## src/rtl/calc_param_if.sv

```systemverilog
`default_nettype none
// ============================================================================
// Module  : calc_param_if
// Purpose : Keypad-command / display bundle between the keypad decoder
//           (master) and the calc_param calculator core (slave).
// Revision: 1.0 - initial release
// ============================================================================
interface calc_param_if #(
  parameter int NDIG = 8,
  parameter int W    = 27
);
  localparam int PW = (NDIG > 1) ? $clog2(NDIG) : 1;

  logic [3:0]    cmd;
  logic          cmd_valid;
  logic [1:0]    status;
  logic [3:0]    data;
  logic [PW-1:0] pos;
  logic [W-1:0]  digits;
  logic          neg;

  modport master (output cmd, cmd_valid, input status, data, pos, digits, neg);
  modport slave  (input cmd, cmd_valid, output status, data, pos, digits, neg);
endinterface
`default_nettype wire

```

## src/rtl/calc_param.sv

```systemverilog
`default_nettype none
// ============================================================================
// Module  : calc_param
// Purpose : Decimal calculator core. Builds operands from key commands,
//           runs add/sub in one cycle and mul/div as W-step shift-add /
//           restoring-divide loops, chains operators, and scans the BCD
//           digits of the current value onto a digit-multiplexed display.
//           Build macro CALC_DIV_EN: includes the divider (cmd 13 divides);
//           without it cmd 13 is an error.
// Revision: 1.0 - initial release
// ============================================================================
module calc_param #(
  parameter int NDIG = 8,
  parameter int W    = 27
) (
  input  wire logic   clk,
  input  wire logic   rst,
  calc_param_if.slave bus
);
  localparam int PW = (NDIG > 1) ? $clog2(NDIG) : 1;
  localparam int CW = (W > 1) ? $clog2(W) : 1;

  function automatic logic [W+3:0] pow10_m1(input int n);
    logic [W+3:0] p;
    p = (W+4)'(1);
    for (int i = 0; i < n; i++) p = p * (W+4)'(10);
    return p - (W+4)'(1);
  endfunction

  localparam logic [W+3:0] LIMIT     = pow10_m1(NDIG);
  localparam logic [1:0]   ST_ERROR  = 2'b00;
  localparam logic [1:0]   ST_BUSY   = 2'b01;
  localparam logic [1:0]   ST_READY  = 2'b10;
  localparam logic [3:0]   K_ADD     = 4'd10;
  localparam logic [3:0]   K_SUB     = 4'd11;
  localparam logic [3:0]   K_MUL     = 4'd12;
  localparam logic [3:0]   K_DIV     = 4'd13;
  localparam logic [3:0]   K_EQ      = 4'd14;
  localparam logic [3:0]   K_BKSP    = 4'd15;

  typedef enum logic [2:0] {
    S_ENTRY_A = 3'd0,
    S_ENTRY_B = 3'd1,
    S_EXEC    = 3'd2,
    S_SCAN    = 3'd3,
    S_ERR     = 3'd4
  } state_t;

  state_t         state_q, state_d, ret_q, ret_d;
  logic [W-1:0]   digits_q, digits_d, rega_q, rega_d, regb_q, regb_d;
  logic [W-1:0]   scan_q, scan_d, bq_q, bq_d;
  logic [2*W-1:0] acc_q, acc_d, sh_q, sh_d;
  logic [3:0]     op_q, op_d, nop_q, nop_d;
  logic           fresh_q, fresh_d, neg_q, neg_d, chain_q, chain_d;
  logic [PW-1:0]  pos_q, pos_d;
  logic [CW-1:0]  cnt_q, cnt_d;

  logic [W+3:0]   app;
  logic [2*W-1:0] mul_acc, res;
  logic           res_neg, fin, div0, do_scan, do_err, do_exec;
  logic [3:0]     scan_mod;

  // Candidate values: appended entry and one shift-add multiply step
  always_comb begin
    app     = ({4'b0000, digits_q} * (W+4)'(10)) + {{W{1'b0}}, bus.cmd};
    mul_acc = acc_q + (bq_q[0] ? sh_q : '0);
  end

`ifdef CALC_DIV_EN
  logic [W:0]   div_sh, div_rem;
  logic [W-1:0] div_q;

  // One restoring-divide step: remainder lives in acc, quotient shifts into bq
  always_comb begin
    div_sh = {acc_q[W-1:0], bq_q[W-1]};
    if (div_sh >= {1'b0, regb_q}) begin
      div_rem = div_sh - {1'b0, regb_q};
      div_q   = {bq_q[W-2:0], 1'b1};
    end else begin
      div_rem = div_sh;
      div_q   = {bq_q[W-2:0], 1'b0};
    end
  end
`endif

  // Next-state and datapath control
  always_comb begin
    state_d  = state_q;   ret_d   = ret_q;
    digits_d = digits_q;  rega_d  = rega_q;  regb_d = regb_q;
    scan_d   = scan_q;    bq_d    = bq_q;
    acc_d    = acc_q;     sh_d    = sh_q;
    op_d     = op_q;      nop_d   = nop_q;
    fresh_d  = fresh_q;   neg_d   = neg_q;   chain_d = chain_q;
    pos_d    = pos_q;     cnt_d   = cnt_q;
    do_scan  = 1'b0;      do_err  = 1'b0;    do_exec = 1'b0;
    fin      = 1'b0;      res     = '0;      res_neg = 1'b0;  div0 = 1'b0;

    case (state_q)
      S_ENTRY_A, S_ENTRY_B: begin
        if (bus.cmd_valid) begin
          if (bus.cmd <= 4'd9) begin
            ret_d = state_q;
            if (fresh_q) begin
              digits_d = W'(bus.cmd);
              fresh_d  = 1'b0;
              neg_d    = 1'b0;
              do_scan  = 1'b1;
            end else if (app <= LIMIT) begin
              digits_d = app[W-1:0];
              do_scan  = 1'b1;
            end
          end else if (bus.cmd == K_BKSP) begin
            ret_d    = state_q;
            digits_d = digits_q / W'(10);
            fresh_d  = 1'b0;
            do_scan  = 1'b1;
          end
`ifndef CALC_DIV_EN
          else if (bus.cmd == K_DIV) begin
            do_err = 1'b1;
          end
`endif
          else if (state_q == S_ENTRY_A) begin
            // equals with no pending operator is simply ignored
            if (bus.cmd != K_EQ) begin
              if (neg_q) begin
                do_err = 1'b1;
              end else begin
                rega_d   = digits_q;
                op_d     = bus.cmd;
                digits_d = '0;
                ret_d    = S_ENTRY_B;
                do_scan  = 1'b1;
              end
            end
          end else begin
            if (neg_q) begin
              do_err = 1'b1;
            end else begin
              regb_d  = digits_q;
              chain_d = (bus.cmd != K_EQ);
              nop_d   = bus.cmd;
              do_exec = 1'b1;
            end
          end
        end
      end

      S_EXEC: begin
        cnt_d = cnt_q + 1'b1;
        case (op_q)
          K_ADD: begin
            fin = 1'b1;
            res = {{(W-1){1'b0}}, {1'b0, rega_q} + {1'b0, regb_q}};
          end
          K_SUB: begin
            fin = 1'b1;
            if (regb_q > rega_q) begin
              res     = {{W{1'b0}}, regb_q - rega_q};
              res_neg = 1'b1;
            end else begin
              res = {{W{1'b0}}, rega_q - regb_q};
            end
          end
          K_MUL: begin
            acc_d = mul_acc;
            sh_d  = sh_q << 1;
            bq_d  = bq_q >> 1;
            fin   = (cnt_q == CW'(W-1));
            res   = mul_acc;
          end
`ifdef CALC_DIV_EN
          K_DIV: begin
            acc_d = {{(W-1){1'b0}}, div_rem};
            bq_d  = div_q;
            fin   = (cnt_q == CW'(W-1));
            res   = {{W{1'b0}}, div_q};
            div0  = (regb_q == '0);
          end
`endif
          default: fin = 1'b1;
        endcase

        // Result is checked only once the loop completes; a bad result never scans
        if (fin) begin
          if ((res > (2*W)'(LIMIT)) || div0) begin
            do_err = 1'b1;
          end else begin
            neg_d   = res_neg;
            do_scan = 1'b1;
            if (chain_q) begin
              rega_d   = res[W-1:0];
              op_d     = nop_q;
              digits_d = '0;
              ret_d    = S_ENTRY_B;
            end else begin
              digits_d = res[W-1:0];
              fresh_d  = 1'b1;
              ret_d    = S_ENTRY_A;
            end
          end
        end
      end

      S_SCAN: begin
        scan_d = scan_q / W'(10);
        if (pos_q == PW'(NDIG-1)) begin
          pos_d   = '0;
          state_d = ret_q;
        end else begin
          pos_d = pos_q + 1'b1;
        end
      end

      S_ERR: pos_d = (pos_q == PW'(NDIG-1)) ? '0 : pos_q + 1'b1;

      default: state_d = S_ERR;
    endcase

    if (do_exec) begin
      state_d = S_EXEC;
      cnt_d   = '0;
      acc_d   = '0;
      sh_d    = {{W{1'b0}}, rega_q};
      bq_d    = (op_q == K_DIV) ? rega_q : digits_q;
    end

    if (do_err) begin
      state_d  = S_ERR;
      digits_d = '0;
      neg_d    = 1'b0;
      pos_d    = '0;
    end else if (do_scan) begin
      state_d = S_SCAN;
      scan_d  = digits_d;
      pos_d   = '0;
    end
  end

  // State and datapath registers; reset lands in SCAN showing zeros
  always_ff @(posedge clk or posedge rst) begin
    if (rst) begin
      state_q  <= S_SCAN;   ret_q   <= S_ENTRY_A;
      digits_q <= '0;       rega_q  <= '0;  regb_q <= '0;
      scan_q   <= '0;       bq_q    <= '0;
      acc_q    <= '0;       sh_q    <= '0;
      op_q     <= '0;       nop_q   <= '0;
      fresh_q  <= 1'b0;     neg_q   <= 1'b0; chain_q <= 1'b0;
      pos_q    <= '0;       cnt_q   <= '0;
    end else begin
      state_q  <= state_d;  ret_q   <= ret_d;
      digits_q <= digits_d; rega_q  <= rega_d; regb_q <= regb_d;
      scan_q   <= scan_d;   bq_q    <= bq_d;
      acc_q    <= acc_d;    sh_q    <= sh_d;
      op_q     <= op_d;     nop_q   <= nop_d;
      fresh_q  <= fresh_d;  neg_q   <= neg_d;  chain_q <= chain_d;
      pos_q    <= pos_d;    cnt_q   <= cnt_d;
    end
  end

  // Status and display digit decode from the current state
  always_comb begin
    scan_mod   = 4'(scan_q % W'(10));
    bus.status = ST_BUSY;
    bus.data   = 4'd0;
    case (state_q)
      S_ENTRY_A, S_ENTRY_B: bus.status = ST_READY;
      S_SCAN:               bus.data   = scan_mod;
      S_ERR: begin
        bus.status = ST_ERROR;
        bus.data   = 4'hE;
      end
      default: ;
    endcase
  end

  assign bus.pos    = pos_q;
  assign bus.digits = digits_q;
  assign bus.neg    = neg_q;
endmodule
`default_nettype wire

```

## src/flat_wrapper.sv

```systemverilog
// flat-port wrapper written by rule: the top's interface ports become plain ports
module calc_param_flat 
#(
  parameter int NDIG = 8,
  parameter int W    = 27
)
  (clk, rst, bus_cmd, bus_cmd_valid, bus_status, bus_data, bus_pos, bus_digits, bus_neg);
  calc_param_if #(.NDIG(NDIG), .W(W)) bus_i ();
  input  wire logic clk;
  input  wire logic rst;
  input wire logic [$bits(bus_i.cmd)-1:0] bus_cmd;
  input wire logic [$bits(bus_i.cmd_valid)-1:0] bus_cmd_valid;
  output wire logic [$bits(bus_i.status)-1:0] bus_status;
  output wire logic [$bits(bus_i.data)-1:0] bus_data;
  output wire logic [$bits(bus_i.pos)-1:0] bus_pos;
  output wire logic [$bits(bus_i.digits)-1:0] bus_digits;
  output wire logic [$bits(bus_i.neg)-1:0] bus_neg;
  assign bus_i.cmd = bus_cmd;
  assign bus_i.cmd_valid = bus_cmd_valid;
  assign bus_status = bus_i.status;
  assign bus_data = bus_i.data;
  assign bus_pos = bus_i.pos;
  assign bus_digits = bus_i.digits;
  assign bus_neg = bus_i.neg;
  calc_param #(.NDIG(NDIG), .W(W)) u_core (.clk(clk), .rst(rst), .bus(bus_i));
endmodule
```

## config.mk

```make
export PLATFORM = asap7
export DESIGN_NAME = calc_param_flat
export DESIGN_NICKNAME = d
export VERILOG_FILES = /design/src/rtl/calc_param_if.sv /design/src/rtl/calc_param.sv /design/src/flat_wrapper.sv
export SDC_FILE = /design/constraint.sdc
export NUM_CORES = 1
export LEC_CHECK = 0
export BUFFER_PORTS_ARGS = -buffer_cell BUFx4_ASAP7_75t_R
export CORE_MARGIN = 0.5
export CORE_UTILIZATION = 60
export CORNER = WC
export DETAILED_ROUTE_END_ITERATION = 10
export GPL_TIMING_DRIVEN = 0
export PLACE_DENSITY = 0.87
export SLEW_MARGIN = 20
export SYNTH_ARGS = -nofsm -noshare
export SYNTH_HDL_FRONTEND = slang
export SYNTH_SLANG_ARGS = --single-unit
```

## constraint.sdc

```tcl
# times in ps, capacitances in fF
create_clock -name clk -period 5290 [get_ports clk]
set_input_delay 0 -clock clk [delete_from_list [all_inputs] [get_ports clk]]
set_output_delay 0 -clock clk [all_outputs]
set_load 0.5 [all_outputs]
```

Word level (Yosys, flattened, before mapping)
Index checks and enable logic that the tools add are counted.
{"block": "word_totals", "latchBits": 0, "n_memories": 0, "mem_bits_rw": 0, "mem_bits_ro": 0, "word_cells": 211, "regBits": 268, "in_bits": 7}
{"block": "classes", "n_lt_le_gt_ge": 4, "n_bitwise": 5, "mux": 123, "reduce_logical": 16, "n_eq_ne": 36, "n_mul": 1, "add_sub_neg": 7, "div": 3, "n_shift": 0}
{"cell": "$mux 27", "n": 31}
{"cell": "$mux 54", "n": 8}
{"cell": "$pmux 54 s3", "n": 1}
{"cell": "$pmux 27 s2", "n": 2}
{"cell": "$add 54x54->54", "n": 1}
{"cell": "$div 27x4->27 const B", "n": 2}
{"cell": "$gt 54x27->1 const B", "n": 1}
{"cell": "$sub 27x27->27", "n": 2}
{"cell": "$mux 3", "n": 17}
{"cell": "$mux 1", "n": 43}
{"cell": "$mux 4", "n": 10}
{"cell": "$add 31x4->31", "n": 1}
{"cell": "$le 31x27->1 const B", "n": 1}
{"cell": "$mul 27x3->30 const B", "n": 1}
{"cell": "$add 27x27->28", "n": 1}
{"cell": "$gt 27x27->1", "n": 1}
{"cell": "$mod 27x4->27 const B", "n": 1}
{"cell": "$eq 4x4->1 const B", "n": 6}
{"cell": "$pmux 4 s2", "n": 2}
{"cell": "$ne 2x2->1 const B", "n": 7}
{"cell": "$ne 3x1->1 const B", "n": 4}
{"cell": "$ne 4x1->1 const B", "n": 3}
{"cell": "$pmux 3 s2", "n": 2}
{"cell": "$reduce_and 6->1", "n": 2}
{"cell": "other kinds (25)", "n": 45}

Longest topological paths before layout
Gate-level depths: netlist of the first run.
{"block": "logic_depth", "ltp_word": 10, "ltp_mapped": 50}

Least setup slack after synthesis of the first run
No wires, ideal clock.
{"block": "synth_path", "kind": "register -> register", "startpoint": "reg u_core.bq_q[0]", "endpoint": "reg u_core.scan_q[17]", "path_stages_with_launch": 49, "arrival_ps": 2416.7, "path_slack_ps": 2861.3, "n_path_buf": 11, "path_cell_list": "DFFASRHQNx1 BUFx2 BUFx2 BUFx2 BUFx2 BUFx2 BUFx2 BUFx2 BUFx2 BUFx2 BUFx2 OR3x1 INVx1 FAx1 FAx1 INVx1 FAx1 FAx1 [13 not listed] AO32x1 AO21x1 XNOR2x2 AND5x1 AND5x1 AND5x1 AND5x1 AND5x1 AND5x1 AO21x1 OA21x2 AND2x2 AND3x1 AO21x1 NOR2x1 BUFx2 AO222x2 AO21x1"}
{"block": "synth_via", "elab_chain_cells": 10}
{"item": "from (decl)", "line_no": "calc_param.sv:51", "source": "logic [W-1:0] scan_q, scan_d, bq_q, bq_d;"}
{"item": "from (signal assigned)", "line_no": "calc_param.sv:253", "source": "scan_q <= scan_d; bq_q <= bq_d;"}
{"item": "$mux 54 *", "line_no": "calc_param.sv:66", "source": "mul_acc = acc_q + (bq_q[0] ? sh_q : '0);"}
{"item": "$add 54x54->54 *", "line_no": "calc_param.sv:66"}
{"item": "$pmux 54 s3 *", "line_no": "calc_param.sv:151", "source": "case (op_q)"}
{"item": "$mux 54 *", "line_no": "calc_param.sv:98", "source": "case (state_q)"}
{"item": "$gt 54x27->1 or $mux 27 (tied branches)", "line_no": "calc_param.sv:186, calc_param.sv:191"}
{"item": "$mux 27 or $mux 1 (tied branches)", "line_no": "calc_param.sv:186", "source": "if ((res > (2*W)'(LIMIT)) || div0) begin"}
{"item": "$mux 27 or $mux 1 (tied branches)", "line_no": "calc_param.sv:185", "source": "if (fin) begin"}
{"item": "$pmux 27 s2 or $pmux 1 s2 (tied branches)", "line_no": "calc_param.sv:98"}
{"item": "$mux 27", "line_no": "calc_param.sv:233", "source": "end else if (do_scan) begin"}
{"item": "$mux 27 *", "line_no": "calc_param.sv:228", "source": "if (do_err) begin"}
{"item": "to (signal assigned)", "line_no": "calc_param.sv:253"}
{"item": "to (decl)", "line_no": "calc_param.sv:51"}
Mark *: on every way between the ends. The rest lies on a longest branch, timed or not. The select of a mux whose other input is x is not followed.
A chain may end at the register's enable or synchronous reset.

Final worst setup path of the first run
{"block": "layout_path", "startpoint": "reg u_core.bq_q[0]", "endpoint": "reg u_core.digits_q[18], in the netlist u_core.bus.digits[18]"}
{"block": "layout_via", "elab_chain_cells": 9}
{"item": "$mux 54 *", "line_no": "calc_param.sv:66"}
{"item": "$add 54x54->54 *", "line_no": "calc_param.sv:66"}
{"item": "$pmux 54 s3 *", "line_no": "calc_param.sv:151"}
{"item": "$mux 54 *", "line_no": "calc_param.sv:98"}
{"item": "$gt 54x27->1 or $mux 27 (tied branches)", "line_no": "calc_param.sv:186, calc_param.sv:191"}
{"item": "$mux 27 or $mux 1 (tied branches)", "line_no": "calc_param.sv:186"}
{"item": "$mux 27 or $mux 1 (tied branches)", "line_no": "calc_param.sv:185"}
{"item": "$pmux 27 s2 or $pmux 1 s2 (tied branches)", "line_no": "calc_param.sv:98"}
{"item": "$mux 27 *", "line_no": "calc_param.sv:228"}
{"item": "net u_core.digits_d[18]", "line_no": "calc_param.sv:50", "source": "logic [W-1:0] digits_q, digits_d, rega_q, rega_d, regb_q, regb_d;"}
{"item": "to (signal assigned)", "line_no": "calc_param.sv:252", "source": "digits_q <= digits_d; rega_q <= rega_d; regb_q <= regb_d;"}
{"item": "to (decl)", "line_no": "calc_param.sv:50"}
Mark *: on every way through the listed nets, which the timed path passes. The rest lies on a longest branch. The select of a mux whose other input is x is not followed.

==> results of run 1 <==
flip-flops by register name, summed over array words and instances (netlist names):
signal,flops
u_core.fresh_q,1
u_core.regb_q,27
u_core.op_q,4
u_core.acc_q,54
u_core.sh_q,54
u_core.rega_q,27
u_core.state_q,3
u_core.ret_q,3
u_core.nop_q,4
u_core.scan_q,27
u_core.cnt_q,5
u_core.bus.neg,1
u_core.bq_q,27
u_core.chain_q,1
u_core.bus.digits,27
u_core.bus.pos,3
synth_stat cells, drive strengths merged, types with 4 or more instances:
library cell	n
OA222	12
NAND2	260
BUF	313
AOI22	14
AND2	256
AO21	322
AOI221	9
AOI21	76
OA211	64
AO221	62
AO32	79
AO22	34
XOR2	52
AOI211	21
XNOR2	215
MAJ	72
OA33	7
INV	230
OAI21	172
OR3	187
OR5	15
AO31	10
AO222	20
NOR2	166
AND4	55
FA	14
OR4	63
DFFASRHQN	268
OR2	113
OAI22	47
OA22	70
OA31	17
AO211	11
NAND3	13
OA21	274
AND5	31
AO33	4
NOR3	13
AND3	149
cells in the final DEF, fill, tap and decap left out, types with 23 or more instances in the layout:
master | synthesis | routed
AO21x1 | 320 | 320
BUFx2 | 268 | 284
OA21x2 | 274 | 274
DFFASRHQNx1 | 268 | 268
TIEHIx1 | 1 | 268
NAND2x1 | 254 | 254
AND2x2 | 252 | 252
INVx1 | 226 | 225
XNOR2x2 | 208 | 208
OR3x1 | 183 | 183
OAI21x1 | 172 | 172
NOR2x1 | 165 | 165
AND3x1 | 149 | 149
OR2x2 | 113 | 113
AO32x1 | 79 | 79
AOI21x1 | 76 | 76
MAJx2 | 72 | 72
OA22x2 | 70 | 70
OA211x2 | 64 | 64
OR4x1 | 62 | 62
AO221x1 | 61 | 61
AND4x1 | 52 | 52
XOR2x2 | 52 | 52
OAI22x1 | 47 | 47
BUFx4 | 0 | 41
AO22x1 | 33 | 33
AND5x1 | 31 | 31
BUFx3 | 28 | 28
BUFx16f | 0 | 23
cells by family after synthesis:
kind of cell | after synthesis | synth area share
other cells | 1 | 0.0000932
fa+ha+maj | 86 | 0.0262
flops | 268 | 0.217
xor+xnor | 267 | 0.0915
simple gates | 1321 | 0.259
buf+inv | 543 | 0.0742
compound gates | 1327 | 0.333
through the flow:
step	cell area [um2]	utilization	hold WS, ps	setup WS [ps]
2_1_floorplan	481	-	54.0	2861
3_3_place_gp	493	0.634	59.3	2588
3_5_place_dp	496	0.638	39.0	2555
4_1_cts	504	0.649	2.54	2541
5_1_grt	504	0.649	3.61	2435
6_report	504	0.649	6.71	2505
how the worst max path moves through the flow:
| stage | from | end | slack (ps) |
|---|---|---|---|
| CTS | u_core.bq_q[0]$_DFFE_PP0P_ | u_core.scan_q[17]$_DFF_PP0_ | 2541 |
| global placement | u_core.bq_q[0]$_DFFE_PP0P_ | u_core.scan_q[17]$_DFF_PP0_ | 2588 |
| global route | u_core.bq_q[0]$_DFFE_PP0P_ | u_core.scan_q[17]$_DFF_PP0_ | 2435 |
| finish | u_core.bq_q[0]$_DFFE_PP0P_ | u_core.bus.digits[18]$_DFF_PP0_ | 2505 |
| detailed placement | u_core.bq_q[0]$_DFFE_PP0P_ | u_core.scan_q[17]$_DFF_PP0_ | 2555 |
| floorplan | u_core.bq_q[0]$_DFFE_PP0P_ | u_core.scan_q[17]$_DFF_PP0_ | 2861 |
layout make-up:
cell class / count / area (um2)
tie cells: 268 / 11.7
fillers: 3997 / 273
plain buffers: 313 / 24.6
inverters: 230 / 10.2
repair buffers: 63 / 8.06
clock buffers: 25 / 6.30
multi-input cells: 3001 / 333
flip-flops and latches: 268 / 102
clock inverters: 7 / 0.860
well taps: 258 / 7.52
worst max-delay path: cells and delay by family (launching register included):
family / cells / cell delay [ps]
flops: 1 / 125
compound gates: 19 / 928
simple gates: 8 / 403
xor+xnor: 1 / 55
fa+ha+maj: 5 / 259
buf+inv: 15 / 971
repair_timing:
| item | 4_1_cts | 5_1_grt |
|---|---|---|
| hold endpoints to repair | 139 | 0 |
| resized for setup | 0 | 0 |
| hold buffers | 12 | 0 |
routing by layer:
layer  global-route usage  vias up
M1                      -    14200
M7                      0        -
M5                 0.0217       14
M6                      0        0
M2                  0.406    21600
M3                  0.350     3906
M4                 0.0510      283
==> metrics.cfg, run 1 <==
[floorplan]
ios=44
initial_utilization=0.604
die_x_um=29.0
rows=103
fp.coreArea_um2=776
design.die.area_um2=839
die_h_um=29.0

[clock_tree]
clkTransAtPathRegs_ps=22
cts_made_buffers=18
clock_sinks=268
worstSkewPairLatency_ps=130
root_buffer=BUFx8
clock_tree.buffer_depth=3
htree_levels=1
postCtsSetupRepairBufs=0
cts_tree=done

[timing]
final_hold_viol_count=0
setup_viol=0
post-route-period-util=0.526
skew_ps=14.2
max-slew-margin-rel=0.345
finalSetupTns_ps=0
min_period_ps=2785
worst_pin_slew_ps=210
drv_slew=0
rsz0062_at_grt=false
fmax_ghz=0.359

[yosys]
synthArstFlopShare=1.00
synthTopCellsByArea=DFFASRHQNx1 (22%), XNOR2x2 (7.1%), AO21x1 (6.0%), OA21x2 (6.0%), NAND2x1 (4.7%)
synth_area_per_cell_um2=0.123
synth_seq_cells=268
yosysSeqAreaShare=0.217
synth_top_area_cell=DFFASRHQNx1
ys.flop_type=DFFASRHQNx1
synth_area_um2=469
synth_warnings=1
synth_top_area_share=0.217
syn_inst=3813
synth_cell_type_count=59

[min_path]
worst_hold_path_type=primary input to flip-flop
min_from=bus_cmd[3]
hold_path_end=u_core.op_q[3]$_DFFE_PP0P_
holdPathStages=4

[worst_setup_path]
cp_max_fo=10
cp.required_ps=5405
r2r_end=u_core.bus.digits[18]$_DFF_PP0_
rrSetupSlack_ps=2505
cp-start-kind=flip-flop
r2r-start=u_core.bq_q[0]$_DFFE_PP0P_
cp_slowest_stage_delay_ps=125
cpMaxStageDelayCell=DFFASRHQNx1
worstSetupPathType=flip-flop to flip-flop
critPathArrivalTime_ps=2900
end_kind=flip-flop
crit_top_cell=BUFx2
r2r_cells=48

[finish]
fin_cells=4433
syn_to_final_growth_pct=7.35
diodes=0
nNetsFinal=4184
drive_above_1_share=0.389

[placement]
port_buffers=41
gp_congestion=0.658
dpl.hpwl_um=9370
place_inst=4389

[routing]
vias=40000
routed_wl_um=12200
drtPass1Iterations=8
dr_wl_m4_um=2170
drcViolationCount=0
routed_via_density=9.02
ant_nets=0
wl_m2_um=3700
top_layer=M6
drt_iter0_drc=1236
wl_per_cell_um=2.74
wl_m3_um=6030

[grt]
overflow=0
grt_pass1_wl_um=18500
grt_pass1_vias=34200
grt_max_degree=33
track_usage=0.170

[flow_run]
maxCapViolCount=0

[outcome]
status=completed

Power of run 1 is not shown: default switching activity piles up to over one toggle a cycle in this logic, so the estimate is an artifact.
==> inputs of run 2 (changes only) <==
--- a/config.mk
+++ b/config.mk
@@ -7,11 +7,11 @@
 export LEC_CHECK = 0
 export BUFFER_PORTS_ARGS = -buffer_cell BUFx4_ASAP7_75t_R
 export CORE_MARGIN = 0.5
-export CORE_UTILIZATION = 60
+export CORE_UTILIZATION = 59
 export CORNER = WC
 export DETAILED_ROUTE_END_ITERATION = 10
 export GPL_TIMING_DRIVEN = 0
-export PLACE_DENSITY = 0.87
+export PLACE_DENSITY = 0.89
 export SLEW_MARGIN = 20
 export SYNTH_ARGS = -nofsm -noshare
 export SYNTH_HDL_FRONTEND = slang
==> constraint.sdc (replaced) <==
# times in ps, capacitances in fF
create_clock -name clk -period 2420 [get_ports clk]
set_input_delay 0 -clock clk [delete_from_list [all_inputs] [get_ports clk]]
set_output_delay 0 -clock clk [all_outputs]
set_load 0.5 [all_outputs]
==> metrics.cfg, run 2 (synthesis results as in run 1) <==
[routing]
vias=39700
wl_per_cell_um=2.70
routed_via_density=8.97
drtPass1Iterations=5
routed_wl_um=12000
ant_nets=0
drcViolationCount=0
drt_iter0_drc=1157

[timing]
post-route-period-util=0.968
setup_viol=0
rsz0062_at_grt=false
worst_pin_slew_ps=217
final_hold_viol_count=0
fmax_ghz=0.427
max-slew-margin-rel=0.321
skew_ps=18.8
drv_slew=0
min_period_ps=2342

[worst_setup_path]
critPathArrivalTime_ps=2459
cp_slowest_stage_delay_ps=121
cpMaxStageDelayCell=DFFASRHQNx1
worstSetupPathType=flip-flop to flip-flop
cp_max_fo=55
cp.required_ps=2537
end_kind=flip-flop
cp-start-kind=flip-flop
rrSetupSlack_ps=78
crit_top_cell=AO32x1

[placement]
dpl.hpwl_um=9290
place_inst=4392
gp_congestion=0.656
port_buffers=41

[clock_tree]
clock_sinks=268
clock_tree.buffer_depth=3
cts_made_buffers=18
worstSkewPairLatency_ps=136
postCtsSetupRepairBufs=0
cts_tree=done
root_buffer=BUFx8
htree_levels=1
clkTransAtPathRegs_ps=24

[grt]
grt_max_degree=56
overflow=0
grt_pass1_wl_um=18200
track_usage=0.163
grt_pass1_vias=33900

[finish]
drive_above_1_share=0.388
top_regs=u_core.acc_q x54, u_core.sh_q x54
diodes=0
nNetsFinal=4180
fin_cells=4431
final_common_cell=AO21x1
syn_to_final_growth_pct=7.31
nFillCells=4000
layout_common_cells=AO21x1 (320), BUFx2 (275), OA21x2 (274)

[floorplan]
fp.coreArea_um2=790
design.die.area_um2=853
ios=44
die_h_um=29.2
die_x_um=29.2
initial_utilization=0.594
rows=104

[min_path]
worst_hold_path_type=primary input to flip-flop

[outcome]
status=completed

[flow_run]
maxCapViolCount=0

==> run 2: cell types whose count changed in the layout (fill, tap and decap cells not counted), sizes merged <==
| cell | delta |
|---|---|
| BUF | -5 |
==> run 2: timing repair <==
action                                  CTS  global route
endpoints found under the setup margin   96            76
hold buffers                             14             0
resized for setup                         5             4
endpoints found under the hold margin   189             0
==> run 2: layout make-up <==
type,instances,area [um2],share of cell area
Tap cell,261,7.61,0.0151
Clock buffer,24,6.21,0.0123
Buffer,307,24.3,0.0483
Sequential cell,268,102,0.202
Inverter,230,10.2,0.0204
Multi-Input combinational cell,3001,333,0.661
Tie cell,268,11.7,0.0233
Clock inverter,7,0.860,0.00171
Timing Repair Buffer,65,8.18,0.0162
==> run 2: layer usage <==
layer,up-vias,routed length [um],track usage
M4,304,2160,0.0464
M1,14100,-,-
M6,0,16,0
M7,-,0,0
M5,18,269,0.0216
M3,3989,5920,0.335
M2,21300,3620,0.391
==> run 2: worst max-delay path: cells and delay by family, from the launching register on <==
family | cells | cell delay [ps]
AO/OA/AOI/OAI | 19 | 951
XOR/XNOR | 1 | 54
adder cells (fa/ha/maj) | 4 | 188
buffers and inverters | 8 | 477
flip-flops | 1 | 121
AND/OR/NAND/NOR | 9 | 474
==> run 2: final timing paths <==
kind,end,cells after the start,start
hold reg to reg,u_core.bq_q[22]$_DFFE_PP0P_,1,u_core.bq_q[22]$_DFFE_PP0P_
hold / removal,u_core.nop_q[0]$_DFFE_PP0P_,5,bus_cmd[0]
max in group asynchronous,u_core.bus.digits[13]$_DFF_PP0_,10,rst
min in group asynchronous,u_core.regb_q[26]$_DFFE_PP0P_,7,rst
setup reg to reg,u_core.bus.digits[18]$_DFF_PP0_,41,u_core.bq_q[0]$_DFFE_PP0P_
setup / recovery,u_core.bus.digits[18]$_DFF_PP0_,41,u_core.bq_q[0]$_DFFE_PP0P_
==> run 2: metrics by stage <==
step,instance area (um2),setup WS (ps),hold slack (ps),utilization,setup TNS [ps]
6_report,503,78.4,5.29,0.637,0
5_1_grt,503,32.0,1.59,0.637,0
4_1_cts,503,43.4,1.28,0.637,0
3_5_place_dp,496,-269,33.5,0.627,-21487
3_3_place_gp,493,-249,58.9,0.624,-19407
2_1_floorplan,481,6.97,54.0,-,0
Power of run 2 is left out for the same reason.
==> inputs of run 3 (changes only) <==
--- a/config.mk
+++ b/config.mk
@@ -7,11 +7,11 @@
 export LEC_CHECK = 0
 export BUFFER_PORTS_ARGS = -buffer_cell BUFx4_ASAP7_75t_R
 export CORE_MARGIN = 0.5
-export CORE_UTILIZATION = 59
+export CORE_UTILIZATION = 60
 export CORNER = WC
 export DETAILED_ROUTE_END_ITERATION = 10
 export GPL_TIMING_DRIVEN = 0
-export PLACE_DENSITY = 0.89
+export PLACE_DENSITY = 0.87
 export SLEW_MARGIN = 20
 export SYNTH_ARGS = -nofsm -noshare
 export SYNTH_HDL_FRONTEND = slang
==> constraint.sdc (replaced) <==
# times in ps, capacitances in fF
create_clock -name clk -period 2780 [get_ports clk]
set_input_delay 0 -clock clk [delete_from_list [all_inputs] [get_ports clk]]
set_output_delay 0 -clock clk [all_outputs]
set_load 0.5 [all_outputs]
==> metrics.cfg, run 3 (synthesis results as in run 1) <==
[floorplan]
rows=103
die_h_um=29.0
die_x_um=29.0
fp.coreArea_um2=776
initial_utilization=0.604
ios=44
design.die.area_um2=839

[worst_setup_path]
end_kind=flip-flop
crit_top_cell=BUFx2
r2r_cells=45
cp-start-kind=flip-flop
cp_max_fo=28
cpMaxStageDelayCell=DFFASRHQNx1
rrSetupSlack_ps=98
critPathArrivalTime_ps=2797
worstSetupPathType=flip-flop to flip-flop
cp.required_ps=2895
cp_slowest_stage_delay_ps=126
critPathCapture=u_core.bus.digits[18]$_DFF_PP0_
r2r_end=u_core.bus.digits[18]$_DFF_PP0_
critPathLaunch=u_core.bq_q[0]$_DFFE_PP0P_
r2r-start=u_core.bq_q[0]$_DFFE_PP0P_

[timing]
final_hold_viol_count=0
worst_pin_slew_ps=212
min_period_ps=2682
fmax_ghz=0.373
drv_slew=0
setup_viol=0
skew_ps=13.0
rsz0062_at_grt=false
finalSetupTns_ps=0
max-slew-margin-rel=0.336
post-route-period-util=0.965

[routing]
routed_via_density=9.05
wl_m3_um=6040
drt_iter0_drc=1206
top_layer=M7
wl_per_cell_um=2.74
drcViolationCount=0
routed_wl_um=12200
wl_m2_um=3680
drtPass1Iterations=5
dr_wl_m4_um=2170
ant_nets=0
vias=40100

[finish]
fin_cells=4431
top_regs=u_core.acc_q x54, u_core.sh_q x54
final_common_cell=AO21x1
utilization=0.648
layout_common_cells=AO21x1 (320), BUFx2 (281), OA21x2 (274)
drive_above_1_share=0.389
diodes=0
fin_area_um2=503
nNetsFinal=4182
syn_to_final_growth_pct=7.32

[grt]
grt_max_degree=33
grt_pass1_wl_um=18500
track_usage=0.170
overflow=0
grt_pass1_vias=34200

[clock_tree]
clock_tree.buffer_depth=3
worstSkewPairLatency_ps=129
cts_tree=done
htree_levels=1
postCtsSetupRepairBufs=0
clkTransAtPathRegs_ps=24
cts_made_buffers=18
root_buffer=BUFx8
clock_sinks=268

[placement]
dpl.hpwl_um=9370
placed_area_um2=496
place_inst=4389
port_buffers=41
gp_congestion=0.658

[outcome]
status=completed

[min_path]
worst_hold_path_type=primary input to flip-flop

[flow_run]
maxCapViolCount=0

[run 3: worst min-delay path by stage]
stage	startpoint	to	cells past startpoint
detailed placement	rst	u_core.cnt_q[3]$_DFFE_PP0P_	2
floorplan	bus_cmd[0]	u_core.nop_q[0]$_DFFE_PP0P_	2
global placement	bus_cmd[0]	u_core.nop_q[0]$_DFFE_PP0P_	2
finish	bus_cmd[3]	u_core.op_q[3]$_DFFE_PP0P_	4
global route	bus_cmd[3]	u_core.op_q[3]$_DFFE_PP0P_	4
CTS	bus_cmd[3]	u_core.op_q[3]$_DFFE_PP0P_	4
[run 3: cell type report]
cell class	count	area, um2
Timing Repair Buffer	63	8.06
Tie cell	268	11.7
Tap cell	258	7.52
Multi-Input combinational cell	3001	333
Fill cell	4001	273
Clock inverter	7	0.860
Inverter	230	10.2
Buffer	311	24.5
Clock buffer	25	6.30
Sequential cell	268	102
[run 3: metal layers]
metal,global-route usage,up-vias
M1,-,14200
M2,0.406,21600
M3,0.350,4003
M4,0.0510,292
M5,0.0217,20
M6,0,4
M7,0,-
[run 3: through the flow]
stage | setup slack, ps | hold slack, ps
finish | 98.3 | 5.33
global route | 42.3 | 3.61
CTS | 31.1 | 2.54
detailed placement | 44.5 | 39.0
global placement | 78.1 | 59.3
floorplan | 351 | 54.0
[run 3: worst max-delay path, delay by kind of cell, from the launching register on]
kind | cells | cell delay, ps
compound gates | 19 | 957
buf+inv | 12 | 811
simple gates | 9 | 485
fa+ha+maj | 4 | 193
flops | 1 | 126
xor+xnor | 1 | 54
[run 3: repair_timing]
| action | CTS | global route |
|---|---|---|
| hold buffers | 12 | 0 |
| resized for setup | 0 | 1 |
| setup endpoints to repair | 0 | 79 |
| hold endpoints to repair | 139 | 0 |
Power of run 3 is left out for the same reason.
